--- src/rtl/ibex_dummy_seed_ctrl.sv ---
`default_nettype none
// +----------------------------------------------------------------------------+
// | Module      : ibex_dummy_seed_ctrl                                         |
// | Description : Reseed controller for dummy-instruction insertion. Counts    |
// |               consumed dummy instructions, fetches a fresh seed from the   |
// |               entropy source and delivers it as a one-cycle strobe.        |
// | Revision    : 1.0 - initial release                                        |
// +----------------------------------------------------------------------------+
module ibex_dummy_seed_ctrl #(
  parameter int unsigned RESEED_CNT_W = 16,
  parameter int unsigned ACK_TIMEOUT  = 255
) (
  input  logic                    clk_i,
  input  logic                    rst_ni,
  input  logic                    dummy_instr_en_i,
  input  logic [RESEED_CNT_W-1:0] reseed_interval_i,
  input  logic                    reseed_force_i,
  input  logic                    insert_dummy_instr_i,
  input  logic                    id_in_ready_i,
  output logic                    edn_req_o,
  input  logic                    edn_ack_i,
  input  logic [31:0]             edn_data_i,
  output logic                    dummy_instr_seed_en_o,
  output logic [31:0]             dummy_instr_seed_o,
  output logic                    reseed_busy_o,
  output logic                    seed_err_o
);

  localparam int unsigned TIMER_W = $clog2(ACK_TIMEOUT + 1);
  localparam logic [TIMER_W-1:0] TIMER_LAST = TIMER_W'(ACK_TIMEOUT - 1);

  typedef enum logic [1:0] {
    IDLE  = 2'd0,
    REQ   = 2'd1,
    APPLY = 2'd2
  } state_e;

  state_e                  state_q, state_d;
  logic [RESEED_CNT_W-1:0] cnt_q, cnt_d;
  logic [TIMER_W-1:0]      timer_q, timer_d;
  logic [31:0]             seed_q, seed_d;
  logic                    force_pending_q, force_pending_d;
  logic                    err_q, err_d;

  logic event_seen;
  logic interval_on;
  logic interval_hit;
  logic trigger;
  logic seed_strobe;

  assign event_seen   = insert_dummy_instr_i & id_in_ready_i & dummy_instr_en_i;
  assign interval_on  = (reseed_interval_i != '0);
  // >= rather than == so lowering the interval below the count still fires
  assign interval_hit = interval_on & (cnt_q >= reseed_interval_i);
  assign trigger      = force_pending_q | reseed_force_i | interval_hit;

  always_ff @(posedge clk_i or negedge rst_ni) begin
    if (!rst_ni) begin
      state_q         <= IDLE;
      cnt_q           <= '0;
      timer_q         <= '0;
      seed_q          <= '0;
      force_pending_q <= 1'b0;
      err_q           <= 1'b0;
    end else begin
      state_q         <= state_d;
      cnt_q           <= cnt_d;
      timer_q         <= timer_d;
      seed_q          <= seed_d;
      force_pending_q <= force_pending_d;
      err_q           <= err_d;
    end
  end

  always_comb begin
    state_d         = state_q;
    cnt_d           = cnt_q;
    timer_d         = timer_q;
    seed_d          = seed_q;
    force_pending_d = force_pending_q | reseed_force_i;
    err_d           = err_q;
    edn_req_o       = 1'b0;
    seed_strobe     = 1'b0;

    unique case (state_q)
      IDLE: begin
        if (trigger) begin
          // A force arriving in the same cycle is absorbed by this request
          state_d         = REQ;
          cnt_d           = '0;
          timer_d         = '0;
          force_pending_d = 1'b0;
        end else if (event_seen && interval_on && (cnt_q != '1)) begin
          cnt_d = cnt_q + RESEED_CNT_W'(1);
        end
      end
      REQ: begin
        edn_req_o = 1'b1;
        timer_d   = timer_q + TIMER_W'(1);
        if (edn_ack_i) begin
          seed_d  = edn_data_i;
          state_d = APPLY;
        end else if (timer_q == TIMER_LAST) begin
          state_d = IDLE;
          err_d   = 1'b1;
        end
      end
      APPLY: begin
        seed_strobe = 1'b1;
        state_d     = IDLE;
      end
      default: begin
        state_d = IDLE;
      end
    endcase
  end

  assign dummy_instr_seed_en_o = seed_strobe;
  assign dummy_instr_seed_o    = seed_strobe ? seed_q : 32'h0;
  assign reseed_busy_o         = (state_q != IDLE);
  assign seed_err_o            = err_q;

endmodule
`default_nettype wire

--- config.mk ---
export PLATFORM = ihp-sg13g2
export DESIGN_NAME = ibex_dummy_seed_ctrl
export DESIGN_NICKNAME = d
export VERILOG_FILES = /design/src/rtl/ibex_dummy_seed_ctrl.sv
export SDC_FILE = /design/constraint.sdc
export NUM_CORES = 1
export LEC_CHECK = 0
export BUFFER_PORTS_ARGS = -buffer_cell sg13g2_buf_2
export CORE_UTILIZATION = 45
export CTS_CLUSTER_SIZE = 4
export DETAILED_ROUTE_END_ITERATION = 6
export GPL_TIMING_DRIVEN = 1
export PLACE_DENSITY = 0.74
export SLEW_MARGIN = 15
export SYNTH_ARGS = -nofsm -noshare
export SYNTH_HDL_FRONTEND = slang
export SYNTH_SLANG_ARGS = --single-unit
--- constraint.sdc ---
create_clock -name clk_i -period 2.3 [get_ports clk_i]
set_clock_uncertainty 0.2 [all_clocks]
set_input_delay 0.115 -clock clk_i [delete_from_list [all_inputs] [get_ports clk_i]]
set_output_delay 0.115 -clock clk_i [all_outputs]
set_load 0.05 [all_outputs]
## After elaboration in Yosys (flattened, before gate mapping)

Index checks and enable logic that the tools add are counted.

- Logic and storage cells: 46
- Output and inout port bits: 36
- Input bits: 55
- Register bits: 60

- Equal/unequal tests: 6
- Reductions and logical operators: 12
- Magnitude comparators: 1
- $add $sub $neg: 2
- Mux-type cells: 13
- Bitwise logic cells: 6

Operator list:

| kind | number |
|---|---|
| $mux W16 | 2 |
| $mux W32 | 1 |
| $add A16 B1 Y16 const B | 1 |
| $ge A16 B16 Y1 | 1 |
| $ne A16 B16 Y1 const B | 1 |
| $pmux W8 S2 | 1 |
| $reduce_bool A16 Y1 | 1 |
| $add A8 B1 Y8 const B | 1 |
| $eq A8 B8 Y1 const B | 1 |
| $mux W8 | 1 |
| $reduce_and A2 Y1 | 4 |
| $mux W2 | 3 |
| $reduce_bool A2 Y1 | 3 |
| $mux W1 | 4 |
| $pmux W2 S2 | 1 |
| $and A1 B1 Y1 | 3 |
| $ne A3 B3 Y1 const B | 1 |
| $reduce_and A3 Y1 | 1 |
| $eq A2 B1 Y1 const B | 1 |
| $eq A2 B2 Y1 const B | 1 |
| $logic_and A1 B1 Y1 | 2 |
| $logic_not A2 Y1 | 1 |
| $ne A2 B2 Y1 const B | 1 |
| $or A1 B1 Y1 | 2 |
| $not A1 Y1 | 1 |

## Depth between registers and ports, before layout

Gate-level depths: netlist of the first run.

- Depth after elaboration: 6
- Mapped depth: 8
- Mapped depth without buffers: 7

## Worst setup path before layout of the first run

No wires, ideal clock.

- Path kind: reg-to-reg
- Start point: register state_q[1]
- End point: register cnt_q[3]
- Stages on the path, launching flop included: 9
- Required time: 1.982 ns
- Library setup time: 0.118 ns
- Period minus slack after synthesis: 1.603 ns
- Arrival time: 1.285 ns
- Buffers on the path: 1
- Slack: 0.697 ns
- Cell sequence: dfrbpq_1 -> buf_4 -> nor2_2 -> nand4_1 -> a221oi_1 -> nand3_1 -> or3_1 -> a22oi_1 -> a21o_1

- Word-level cells in the longest chain between the ends: 2

RTL lines:

| element | RTL line | source |
|---|---|---|
| from (decl) | 38 | `state_e state_q, state_d;` |
| from (signal assigned) | 66 | `state_q <= state_d;` |
| $logic_not A2 Y1 | 85 | `unique case (state_q)` |
| $reduce_and A2 Y1 (no line) | - |  |
| to (signal assigned) | 67 | `cnt_q <= cnt_d;` |
| to (decl) | 39 | `logic [RESEED_CNT_W-1:0] cnt_q, cnt_d;` |

Every way passes these cells.
A chain may end at the register's enable or synchronous reset.

## Final worst setup path of the first run

- Start point: register state_q[0]
- End point: register cnt_q[8]

Same word-level chain as after synthesis.

==> results.md, run 1 <==
* CTS tree: done
* Maximum fanout along the worst path at 5
* Crit path to: cnt_q[8]$_DFFE_PN0P_
* Vias at 3,256
* Hpwl dp at 9.887 mm
* Initial antenna violation count at 0
* Routability Congestion at 0.5293
* NumNets Final at 580
* I/O pin count at 91
* Routed vias/inst at 6.178
* Metal3 WL at 6.517 mm
* Initial Util at 46.28%
* CP endpoint kind: flop
* Row count at 30
* Max Cap Viol at 0
* Post-synthesis cell area at 0.006046 sq mm
* Tot GR Track Use at 8.229%
* Drt pass-1 iters at 4
* Critical setup path kind: flop to flop
* Deepest clock path buffer count at 2
* Drt total wl at 13.67 mm
* Vias in the first global route at 3,276
* Largest net degree at the start of global routing at 17
* RSZ-0062 raised after global routing: false
* DR DRC count at 0
* PD cells at 486.4 mW/mm^2
* First-pass GRT wire length at 21.18 mm
* Antenna-violating nets left at 0
* Status: complete, but fails checks
* Failing checks: max-fanout violations
* Full die area at 0.02277 sq mm
* Largest area contributor in the netlist: dfrbpq_1
* Root Driver: buf_4
* Pre-CTS setup slack at 0.4160 ns
* Reg2Reg Launch Point: state_q[0]$_DFFE_PN0P_
* Setup TNS at 0 ns
* Worst Tran Pin Value at 0.4622 ns
* Yosys reg bits at 60
* Total gr overflow at 0
* Post-CTS Resized at 0
* Hold WC Path Type: input port to flop
* ANT cells at 0
* Clock Latency Late Sink at 0.32 ns
* Final setup violation count at 0
* Avg Inst Size Synth at 16.56 sq um
* Synth unique cells at 26
* H-tree levels at 4
* Clock slew seen by the registers of the worst setup and hold paths at 0.03 ns
* Max-fanout violation count at 1
* Top cells by count, synth: 60 x dfrbpq_1, 37 x and2_1, 36 x o21ai_1, 33 x mux2_1, 22 x inv_1
* Cells after synthesis at 365
* Slew headroom at 81.56%
* Tapcell count at 0
* Final max-slew violation count at 0
* Ys flop type: dfrbpq_1
* Wl on Metal2 at 6.846 mm
* Synth top area share at 48.62%
* Post-synth net total at 420
* Area contributors post-synth: dfrbpq_1 49%, mux2_1 9.9%, and2_1 5.6%
* Max Fclk at 480.3 MHz
* Flop2flop setup slack at 0.22 ns
* Port Buffers at 90
* Tmin final at 2.082 ns
* Worst Path Required at 2.31 ns
* Post-DR wirelength/cell at 25.94 microns
* Number of CTS-inserted buffers at 17
* Pleak at 379.5 nW
* Die X at 150.9 microns
* Final period util at 90.51%
* Register area share after synthesis at 48.62%
* Final worst slack at 0.2182 ns
* CP startpoint: state_q[0]$_DFFE_PN0P_
* Clk sink count at 60
* DR iter-0 viols at 231
* Critical Path AT at 2.09 ns
* Path depth of the worst reg2reg path at 8
* Area delta synth->final at 31.90%
* Final Hold Viols at 0
* Most common cell in the netlist: dfrbpq_1
* Die Ht at 150.9 microns
* Startpoint Class: flop
* Crit Reg-Reg Endpoint: cnt_q[8]$_DFFE_PN0P_
* Metal4 wire len at 308 microns
* Yosys warns at 1
* Share of cells above drive strength 1 at 20.49%
* Peak VDD IR at 13.04 mV
* Core Area at 0.01306 sq mm
-- worst min-delay path by stage --
stage / from / to / slack, ns / cells past startpoint
floorplan: rst_ni / cnt_q[0]$_DFFE_PN0P_ / 0.01 / 0
global placement: seed_err_o$_DFFE_PN0P_ / seed_err_o$_DFFE_PN0P_ / 0.07 / 1
detailed placement: seed_err_o$_DFFE_PN0P_ / seed_err_o$_DFFE_PN0P_ / 0.08 / 1
CTS: insert_dummy_instr_i / cnt_q[13]$_DFFE_PN0P_ / 0.006 / 6
global route: insert_dummy_instr_i / cnt_q[12]$_DFFE_PN0P_ / 0.02 / 6
finish: insert_dummy_instr_i / cnt_q[13]$_DFFE_PN0P_ / 0.03 / 6
-- area by class of cell --
type,instances,area [sq um]
fillers,657,5089
repair buffers,156,1631
inverters,22,119.8
flip-flops and latches,60,2939
clock buffers,17,391.9
multi-input cells,268,2870
clock inverters,4,21.77
-- power breakdown --
part | switching, mW | internal (mW)
Sequential | 0.137 | 1.89
Combinational | 0.584 | 0.455
Clock | 0.282 | 0.527
-- flip-flops by register name (all words and copies together), names as in the netlist --
name             cells
seed_q              32
cnt_q               16
timer_q              8
state_q              2
force_pending_q      1
seed_err_o           1
-- cell usage in the layout, fill, tap and decap left out, types with 15 or more instances in the layout --
cell / netlist / final
mux2_1: 33 / 33
o21ai_1: 36 / 36
buf_2: 0 / 90
buf_8: 0 / 16
nand2_1: 18 / 18
nand2b_1: 17 / 17
nor2_1: 17 / 17
dfrbpq_1: 60 / 60
and2_1: 37 / 37
a22oi_1: 17 / 17
buf_1: 14 / 29
dlygate4sd3_1: 0 / 37
a21o_1: 15 / 15
inv_1: 22 / 26
-- per-layer routing --
metal / up-vias / GRT usage, % / share of wire, %
Metal5: - / 0 / 0
Metal2: 1513 / 19.90 / 50
Metal1: 1666 / - / -
Metal4: 0 / 0 / 2.3
Metal3: 77 / 13.68 / 48
-- metrics by stage --
step | hold WS (ns) | power (mW) | cells | util, % | instance area [sq um]
2_1_floorplan | 0.01201 | 2.721 | 365 | - | 6046
3_3_place_gp | 0.07447 | 3.008 | 469 | 53.25 | 6956
3_5_place_dp | 0.07540 | 3.030 | 469 | 53.25 | 6956
4_1_cts | 0.005930 | 3.890 | 527 | 61.04 | 7974
5_1_grt | 0.02185 | 4.056 | 527 | 61.04 | 7974
6_report | 0.02681 | 3.879 | 527 | 61.04 | 7974
-- cell families after synthesis --
group,count (synthesis),share of synthesized area (%)
AND/OR/NAND/NOR,146,21.91
AO/OA/AOI/OAI,84,14.46
flip-flops,60,48.62
buffers and inverters,37,3.902
multiplexers,33,9.905
XOR/XNOR,5,1.201
-- repair_timing --
item                                    in CTS  in global routing
hold buffers                                37                  0
endpoints found under the hold margin       45                  0
setup buffers                                0                  0
endpoints found under the setup margin       0                  0
-- worst max-delay path, stage by stage (launching register included) --
cell,delay [ns]
dfrbpq_1,0.20
nor2_2,0.11
nand4_1,0.17
dlygate4sd3_1,0.45
nor4_1,0.40
nand2b_1,0.15
nand2b_1,0.11
a22oi_1,0.08
a21o_1,0.08
Note: power is estimated with default switching activity, not from simulation.
==> run 2: changes to the inputs <==
Clock period 2.3 ns to 2.6 ns, I/O delays scaled along.
==> run 2 against run 1 <==
The run still ends with max-fanout violations unresolved. Final cell count is 0.57% higher. Utilization up 0.44 points. Wire length is 0.39% lower. Register-to-register slack improved by 0.24 ns. Sequential power fell by 11%. Non-clock buffer count increased by 3. Design area is 0.73% higher. Die area unchanged. Power fell by 11%. Sequential share of layout area is 0.27 points lower. Via count rose by 0.31%. Critical path depth unchanged. Critical path type unchanged. Critical endpoint is now cnt_q[3]$_DFFE_PN0P_. Largest cell class unchanged.
==> results.md, run 2 (synthesized netlist as in run 1, its figures left out) <==
* Routed vias/inst at 6.162 (was 6.178)
* Drt pass-1 iters at 4 (unchanged)
* I/O pin count at 91 (unchanged)
* H-tree levels at 4 (unchanged)
* Final period util at 82.32% (was 90.51%)
* Root Driver: buf_4 (unchanged)
* Max Cap Viol at 0 (unchanged)
* Min-delay src: id_in_ready_i (was insert_dummy_instr_i)
* Clock Latency Late Sink at 0.33 ns (was 0.32 ns)
* RSZ-0062 raised after global routing: false (unchanged)
* Final max-slew violation count at 0 (unchanged)
* Initial antenna violation count at 0 (unchanged)
* Hold WC Path Type: input port to flop (unchanged)
* Startpoint Class: flop (unchanged)
* Pre-CTS setup slack at 0.6398 ns (was 0.4160 ns)
* First-pass GRT wire length at 21.05 mm (was 21.18 mm)
* Full die area at 0.02277 sq mm (unchanged)
* Antenna-violating nets left at 0 (unchanged)
* Number of CTS-inserted buffers at 17 (unchanged)
* Clock slew seen by the registers of the worst setup and hold paths at 0.03 ns (about the same)
* Worst Path Required at 2.61 ns (was 2.31 ns)
* Final setup violation count at 0 (unchanged)
* Total gr overflow at 0 (unchanged)
* Most common cell after layout, fill and taps aside: buf_2 (unchanged)
* Tot GR Track Use at 8.189% (was 8.229%)
* NumNets Final at 583 (was 580)
* Max-fanout violation count at 1 (unchanged)
* Max reg flops at 32 (unchanged)
* Die X at 150.9 microns (unchanged)
* Critical Path AT at 2.15 ns (was 2.09 ns)
* Final worst slack at 0.4598 ns (was 0.2182 ns)
* DR DRC count at 0 (unchanged)
* Largest reg by FF count: seed_q (unchanged)
* Row count at 30 (unchanged)
* Max Fclk at 467.2 MHz (was 480.3 MHz)
* ANT cells at 0 (unchanged)
* PD cells at 431.6 mW/mm^2 (was 486.4 mW/mm^2)
* Clk sink count at 60 (unchanged)
* Core Area at 0.01306 sq mm (unchanged)
* Peak VDD IR at 5.853 mV (was 13.04 mV)
* Setup TNS at 0 ns (unchanged)
* Port Buffers at 90 (unchanged)
* Hpwl dp at 9.849 mm (was 9.887 mm)
* Final Hold Viols at 0 (unchanged)
* Slew headroom at 79.71% (was 81.56%)
* Commonest non-fill, non-tap cells in the layout: 90 x buf_2, 60 x dfrbpq_1, 41 x dlygate4sd3_1 (was 90 x buf_2, 60 x dfrbpq_1, 37 x and2_1, 37 x dlygate4sd3_1, 36 x o21ai_1)
* CTS tree: done (unchanged)
* Area delta synth->final at 32.86% (was 31.90%)
* Vias at 3,266 (was 3,256)
* DR iter-0 viols at 169 (was 231)
* Reg2Reg Launch Point: state_q[1]$_DFFE_PN0P_ (was state_q[0]$_DFFE_PN0P_)
* Failing checks: max-fanout violations (unchanged)
* Worst Tran Pin Value at 0.5088 ns (was 0.4622 ns)
* Status: complete, but fails checks (unchanged)
* CP startpoint: state_q[1]$_DFFE_PN0P_ (was state_q[0]$_DFFE_PN0P_)
* Largest registers: seed_q (32), cnt_q (16), timer_q (8) (unchanged)
* Tmin final at 2.140 ns (was 2.082 ns)
* Share of cells above drive strength 1 at 20.38% (was 20.49%)
* Deepest clock path buffer count at 2 (unchanged)
* Tapcell count at 0 (unchanged)
* Initial Util at 46.28% (unchanged)
* Hold buffers post-CTS at 41 (was 37)
* Largest net degree at the start of global routing at 17 (unchanged)
* Drt total wl at 13.62 mm (was 13.67 mm)
* Fill cells at 629 (was 657)
* Maximum fanout along the worst path at 6 (was 5)
* CP endpoint kind: flop (unchanged)
* Pleak at 382.2 nW (was 379.5 nW)
* Die Ht at 150.9 microns (unchanged)
* Routability Congestion at 0.5352 (was 0.5293)
* Post CTS Setup Buffer Count at 0 (unchanged)
* Post-CTS Resized at 0 (unchanged)
* Post-DR wirelength/cell at 25.69 microns (was 25.94 microns)
* Critical setup path kind: flop to flop (unchanged)
* Vias in the first global route at 3,317 (was 3,276)
-- run 2: final timing paths --
kind                                                to  slack (ns)  cells after the start
worst max-delay path              cnt_q[3]$_DFFE_PN0P_        0.46                      8
min in group asynchronous         cnt_q[3]$_DFFE_PN0P_        0.15                      2
max in group asynchronous       seed_q[31]$_DFFE_PN0P_        1.30                      6
worst min-delay path             cnt_q[12]$_DFFE_PN0P_        0.06                      6
worst min register to register  seed_err_o$_DFFE_PN0P_        0.10                      1
worst max register to register    cnt_q[3]$_DFFE_PN0P_        0.46                      8
-- run 2: cell type report --
class | instances | area (sq um) | share of cell area (%)
Inverter | 22 | 119.8 | 1.491
Timing Repair Buffer | 159 | 1689 | 21.03
Multi-Input combinational cell | 268 | 2870 | 35.74
Sequential cell | 60 | 2939 | 36.59
Clock buffer | 17 | 391.9 | 4.879
Clock inverter | 4 | 21.77 | 0.2711
-- run 2: worst max-delay path, stage by stage (launching register included) --
cell	delay [ns]
dfrbpq_1	0.23
nor2_2	0.13
nand4_1	0.20
dlygate4sd3_1	0.44
a221oi_1	0.21
nand3_1	0.27
or3_1	0.19
a22oi_1	0.08
a21o_1	0.08
-- run 2: through the flow --
| stage | cells | area (sq um) | utilization [%] | hold slack [ns] | total power [mW] |
|---|---|---|---|---|---|
| after floorplan | 365 | 6046 | - | 0.02701 | 2.407 |
| after global placement | 468 | 6949 | 53.19 | 0.07365 | 2.660 |
| after detailed placement | 468 | 6949 | 53.19 | 0.08784 | 2.677 |
| after CTS | 530 | 8032 | 61.49 | 0.04904 | 3.474 |
| after global routing | 530 | 8032 | 61.49 | 0.07145 | 3.636 |
| final | 530 | 8032 | 61.49 | 0.06425 | 3.467 |
-- run 2: metal layers --
metal	wire (microns)	global-route usage, %	vias up
Metal1	-	-	1664
Metal2	6630	19.94	1505
Metal3	6474	13.51	97
Metal4	512	0	0
Metal5	0	0	-
-- run 2: power by group --
| part | switching [mW] | internal [mW] | total [mW] |
|---|---|---|---|
| Combinational | 0.517 | 0.422 | 0.939 |
| Sequential | 0.124 | 1.67 | 1.80 |
| Clock | 0.262 | 0.467 | 0.729 |
| Total | 0.903 | 2.56 | 3.47 |
==> run 3: changes to the inputs <==
Clock period 2.6 ns to 2 ns, I/O delays scaled along.
==> run 3 against run 2 <==
The run still ends with max-fanout violations unresolved. Sequential power rose by 29%. Highest routed layer unchanged. Utilization increased by 0.54 points. Critical path depth decreased by 2. Power rose by 31%. Fmax up 16%. First-iteration DRC count is 37% higher. Clock power up 28%. Die area unchanged. Largest power group unchanged. Count of clock-buffer cells in the layout did not move.
==> results.md, run 3 (synthesized netlist as in run 1, its figures left out) <==
* Drt total wl at 13.77 mm (was 13.62 mm)
* Critical Path AT at 1.83 ns (was 2.15 ns)
* Peak VDD IR at 5.878 mV (was 5.853 mV)
* Hold slack at 0.09108 ns (was 0.06425 ns)
* Register share of total power at 51.4% (was 51.9%)
* Logic pwr share at 28.0% (was 27.1%)
* Max Cap Viol at 0 (unchanged)
* Total gr overflow at 0 (unchanged)
* Final Hold Viols at 0 (unchanged)
* Min-delay src: seed_err_o$_DFFE_PN0P_ (was id_in_ready_i)
* RSZ-0062 raised after global routing: false (unchanged)
* Clock share of power at 20.6% (was 21.0%)
* Max Fclk at 543.3 MHz (was 467.2 MHz)
* Status: complete, but fails checks (unchanged)
* Max-fanout violation count at 1 (unchanged)
* Post-DR wirelength/cell at 25.83 microns (was 25.69 microns)
* Routability Congestion at 0.5268 (was 0.5352)
* Row count at 30 (unchanged)
* First-pass GRT wire length at 21.74 mm (was 21.05 mm)
* Largest registers: seed_q (32), cnt_q (16), timer_q (8) (unchanged)
* Critical setup path kind: flop to flop (unchanged)
* Area delta synth->final at 34.03% (was 32.86%)
* Tapcell count at 0 (unchanged)
* Worst Tran Pin Value at 0.4409 ns (was 0.5088 ns)
* NumNets Final at 586 (was 583)
* Port Buffers at 90 (unchanged)
* Max reg flops at 32 (unchanged)
* Vias in the first global route at 3,383 (was 3,317)
* Full die area at 0.02277 sq mm (unchanged)
* Number of CTS-inserted buffers at 17 (unchanged)
* Fill cells at 633 (was 629)
* Largest net degree at the start of global routing at 17 (unchanged)
* Largest reg by FF count: seed_q (unchanged)
* Startpoint Class: flop (unchanged)
* Slew headroom at 82.41% (was 79.71%)
* H-tree levels at 4 (unchanged)
* Tmin final at 1.840 ns (was 2.140 ns)
* Clk sink count at 60 (unchanged)
* DR DRC count at 0 (unchanged)
* Net Switching at 1.174 mW (was 903.0 uW)
* Reg2Reg Launch Point: cnt_q[10]$_DFFE_PN0P_ (was state_q[1]$_DFFE_PN0P_)
* Sw frac at 25.87% (was 26.05%)
* Root Driver: buf_4 (unchanged)
* Routed vias/inst at 6.113 (was 6.162)
* Drt pass-1 iters at 4 (unchanged)
* Most common cell after layout, fill and taps aside: buf_2 (unchanged)
* Core Area at 0.01306 sq mm (unchanged)
* Final max-slew violation count at 0 (unchanged)
* PD cells at 559.8 mW/mm^2 (was 431.6 mW/mm^2)
* CP startpoint: cnt_q[10]$_DFFE_PN0P_ (was state_q[1]$_DFFE_PN0P_)
* Final setup violation count at 0 (unchanged)
* Initial antenna violation count at 0 (unchanged)
* Initial Util at 46.28% (unchanged)
* Die X at 150.9 microns (unchanged)
* Antenna-violating nets left at 0 (unchanged)
* Pleak at 377.5 nW (was 382.2 nW)
* Clock Latency Late Sink at 0.32 ns (was 0.33 ns)
* Failing checks: max-fanout violations (unchanged)
* CTS tree: done (unchanged)
* Hpwl dp at 9.965 mm (was 9.849 mm)
* DR iter-0 viols at 232 (was 169)
* Maximum fanout along the worst path at 7 (was 6)
* Int Pwr at 3.362 mW (was 2.564 mW)
* Deepest clock path buffer count at 2 (unchanged)
* CP endpoint kind: flop (unchanged)
* Clock slew seen by the registers of the worst setup and hold paths at 0.03 ns (about the same)
* Vias at 3,258 (was 3,266)
* Share of cells above drive strength 1 at 21.39% (was 20.38%)
* I/O pin count at 91 (unchanged)
* Final period util at 92.02% (was 82.32%)
* ANT cells at 0 (unchanged)
* Tot GR Track Use at 8.394% (was 8.189%)
* Commonest non-fill, non-tap cells in the layout: 94 x buf_2, 60 x dfrbpq_1, 44 x dlygate4sd3_1 (was 90 x buf_2, 60 x dfrbpq_1, 41 x dlygate4sd3_1)
* Post CTS Setup Buffer Count at 0 (unchanged)
* Hold WC Path Type: flop to flop (was input port to flop)
* Worst Path Required at 1.99 ns (was 2.61 ns)
* Setup TNS at 0 ns (unchanged)
* Die Ht at 150.9 microns (unchanged)
==> run 3: cell count changes in the layout (fill, tap and decap cells not counted), sizes merged <==
| cell | change |
|---|---|
| dlygate4sd3 | +3 |
==> run 3: critical path, cell delays in order, from the launching register on <==
cell           delay [ns]
dfrbpq_1             0.25
nand4_1              0.24
nor4_2               0.24
a221oi_1             0.16
dlygate4sd3_1        0.44
xnor2_1              0.10
a21oi_1              0.08
==> run 3: per-layer routing <==
layer | track usage (%) | vias up | wire [microns]
Metal5 | 0 | - | 0
Metal4 | 0 | 0 | 283
Metal3 | 13.73 | 73 | 6395
Metal2 | 20.59 | 1511 | 7086
Metal1 | - | 1674 | -
==> run 3: path summary, 6_finish.rpt <==
| check | endpoint | depth (start not counted) | slack (ns) |
|---|---|---|---|
| min reg2reg | seed_err_o$_DFFE_PN0P_ | 1 | 0.09 |
| min | seed_err_o$_DFFE_PN0P_ | 1 | 0.09 |
| max | cnt_q[0]$_DFFE_PN0P_ | 6 | 0.16 |
| min in group asynchronous | cnt_q[4]$_DFFE_PN0P_ | 2 | 0.18 |
| max reg2reg | cnt_q[0]$_DFFE_PN0P_ | 6 | 0.16 |
| max in group asynchronous | seed_q[3]$_DFFE_PN0P_ | 4 | 0.86 |
==> run 3: what timing repair did <==
| action | CTS | global route |
|---|---|---|
| endpoints found under the hold margin | 46 | 0 |
| setup endpoints to repair | 0 | 9 |
| resized for setup | 0 | 2 |
| hold buffers | 44 | 0 |
==> run 3: final cells by class <==
class | count | area, sq um | area share, %
repair buffers | 162 | 1745 | 21.54
flip-flops and latches | 60 | 2939 | 36.27
multi-input cells | 268 | 2885 | 35.60
clock buffers | 17 | 391.9 | 4.837
inverters | 22 | 119.8 | 1.478
clock inverters | 4 | 21.77 | 0.2687
==> run 3: through the flow <==
stage	instance area, sq um	utilization, %	total power [mW]	setup WS [ns]	std cells
3_5_place_dp	6956	53.25	3.491	0.1483	468
2_1_floorplan	6046	-	3.130	0.3966	365
6_report	8103	62.03	4.536	0.1596	533
4_1_cts	8089	61.92	4.537	0.1110	533
3_3_place_gp	6956	53.25	3.458	0.2588	468
5_1_grt	8103	62.03	4.746	0.02860	533
==> run 3: power groups by stage <==
stage               combinational, mW  clock [mW]  sequential (mW)
finish                           1.27       0.933             2.33
global route                     1.37        1.01             2.37
CTS                              1.26       0.950             2.33
detailed placement               1.14           0             2.35
global placement                 1.13           0             2.33
floorplan                       0.834           0             2.30
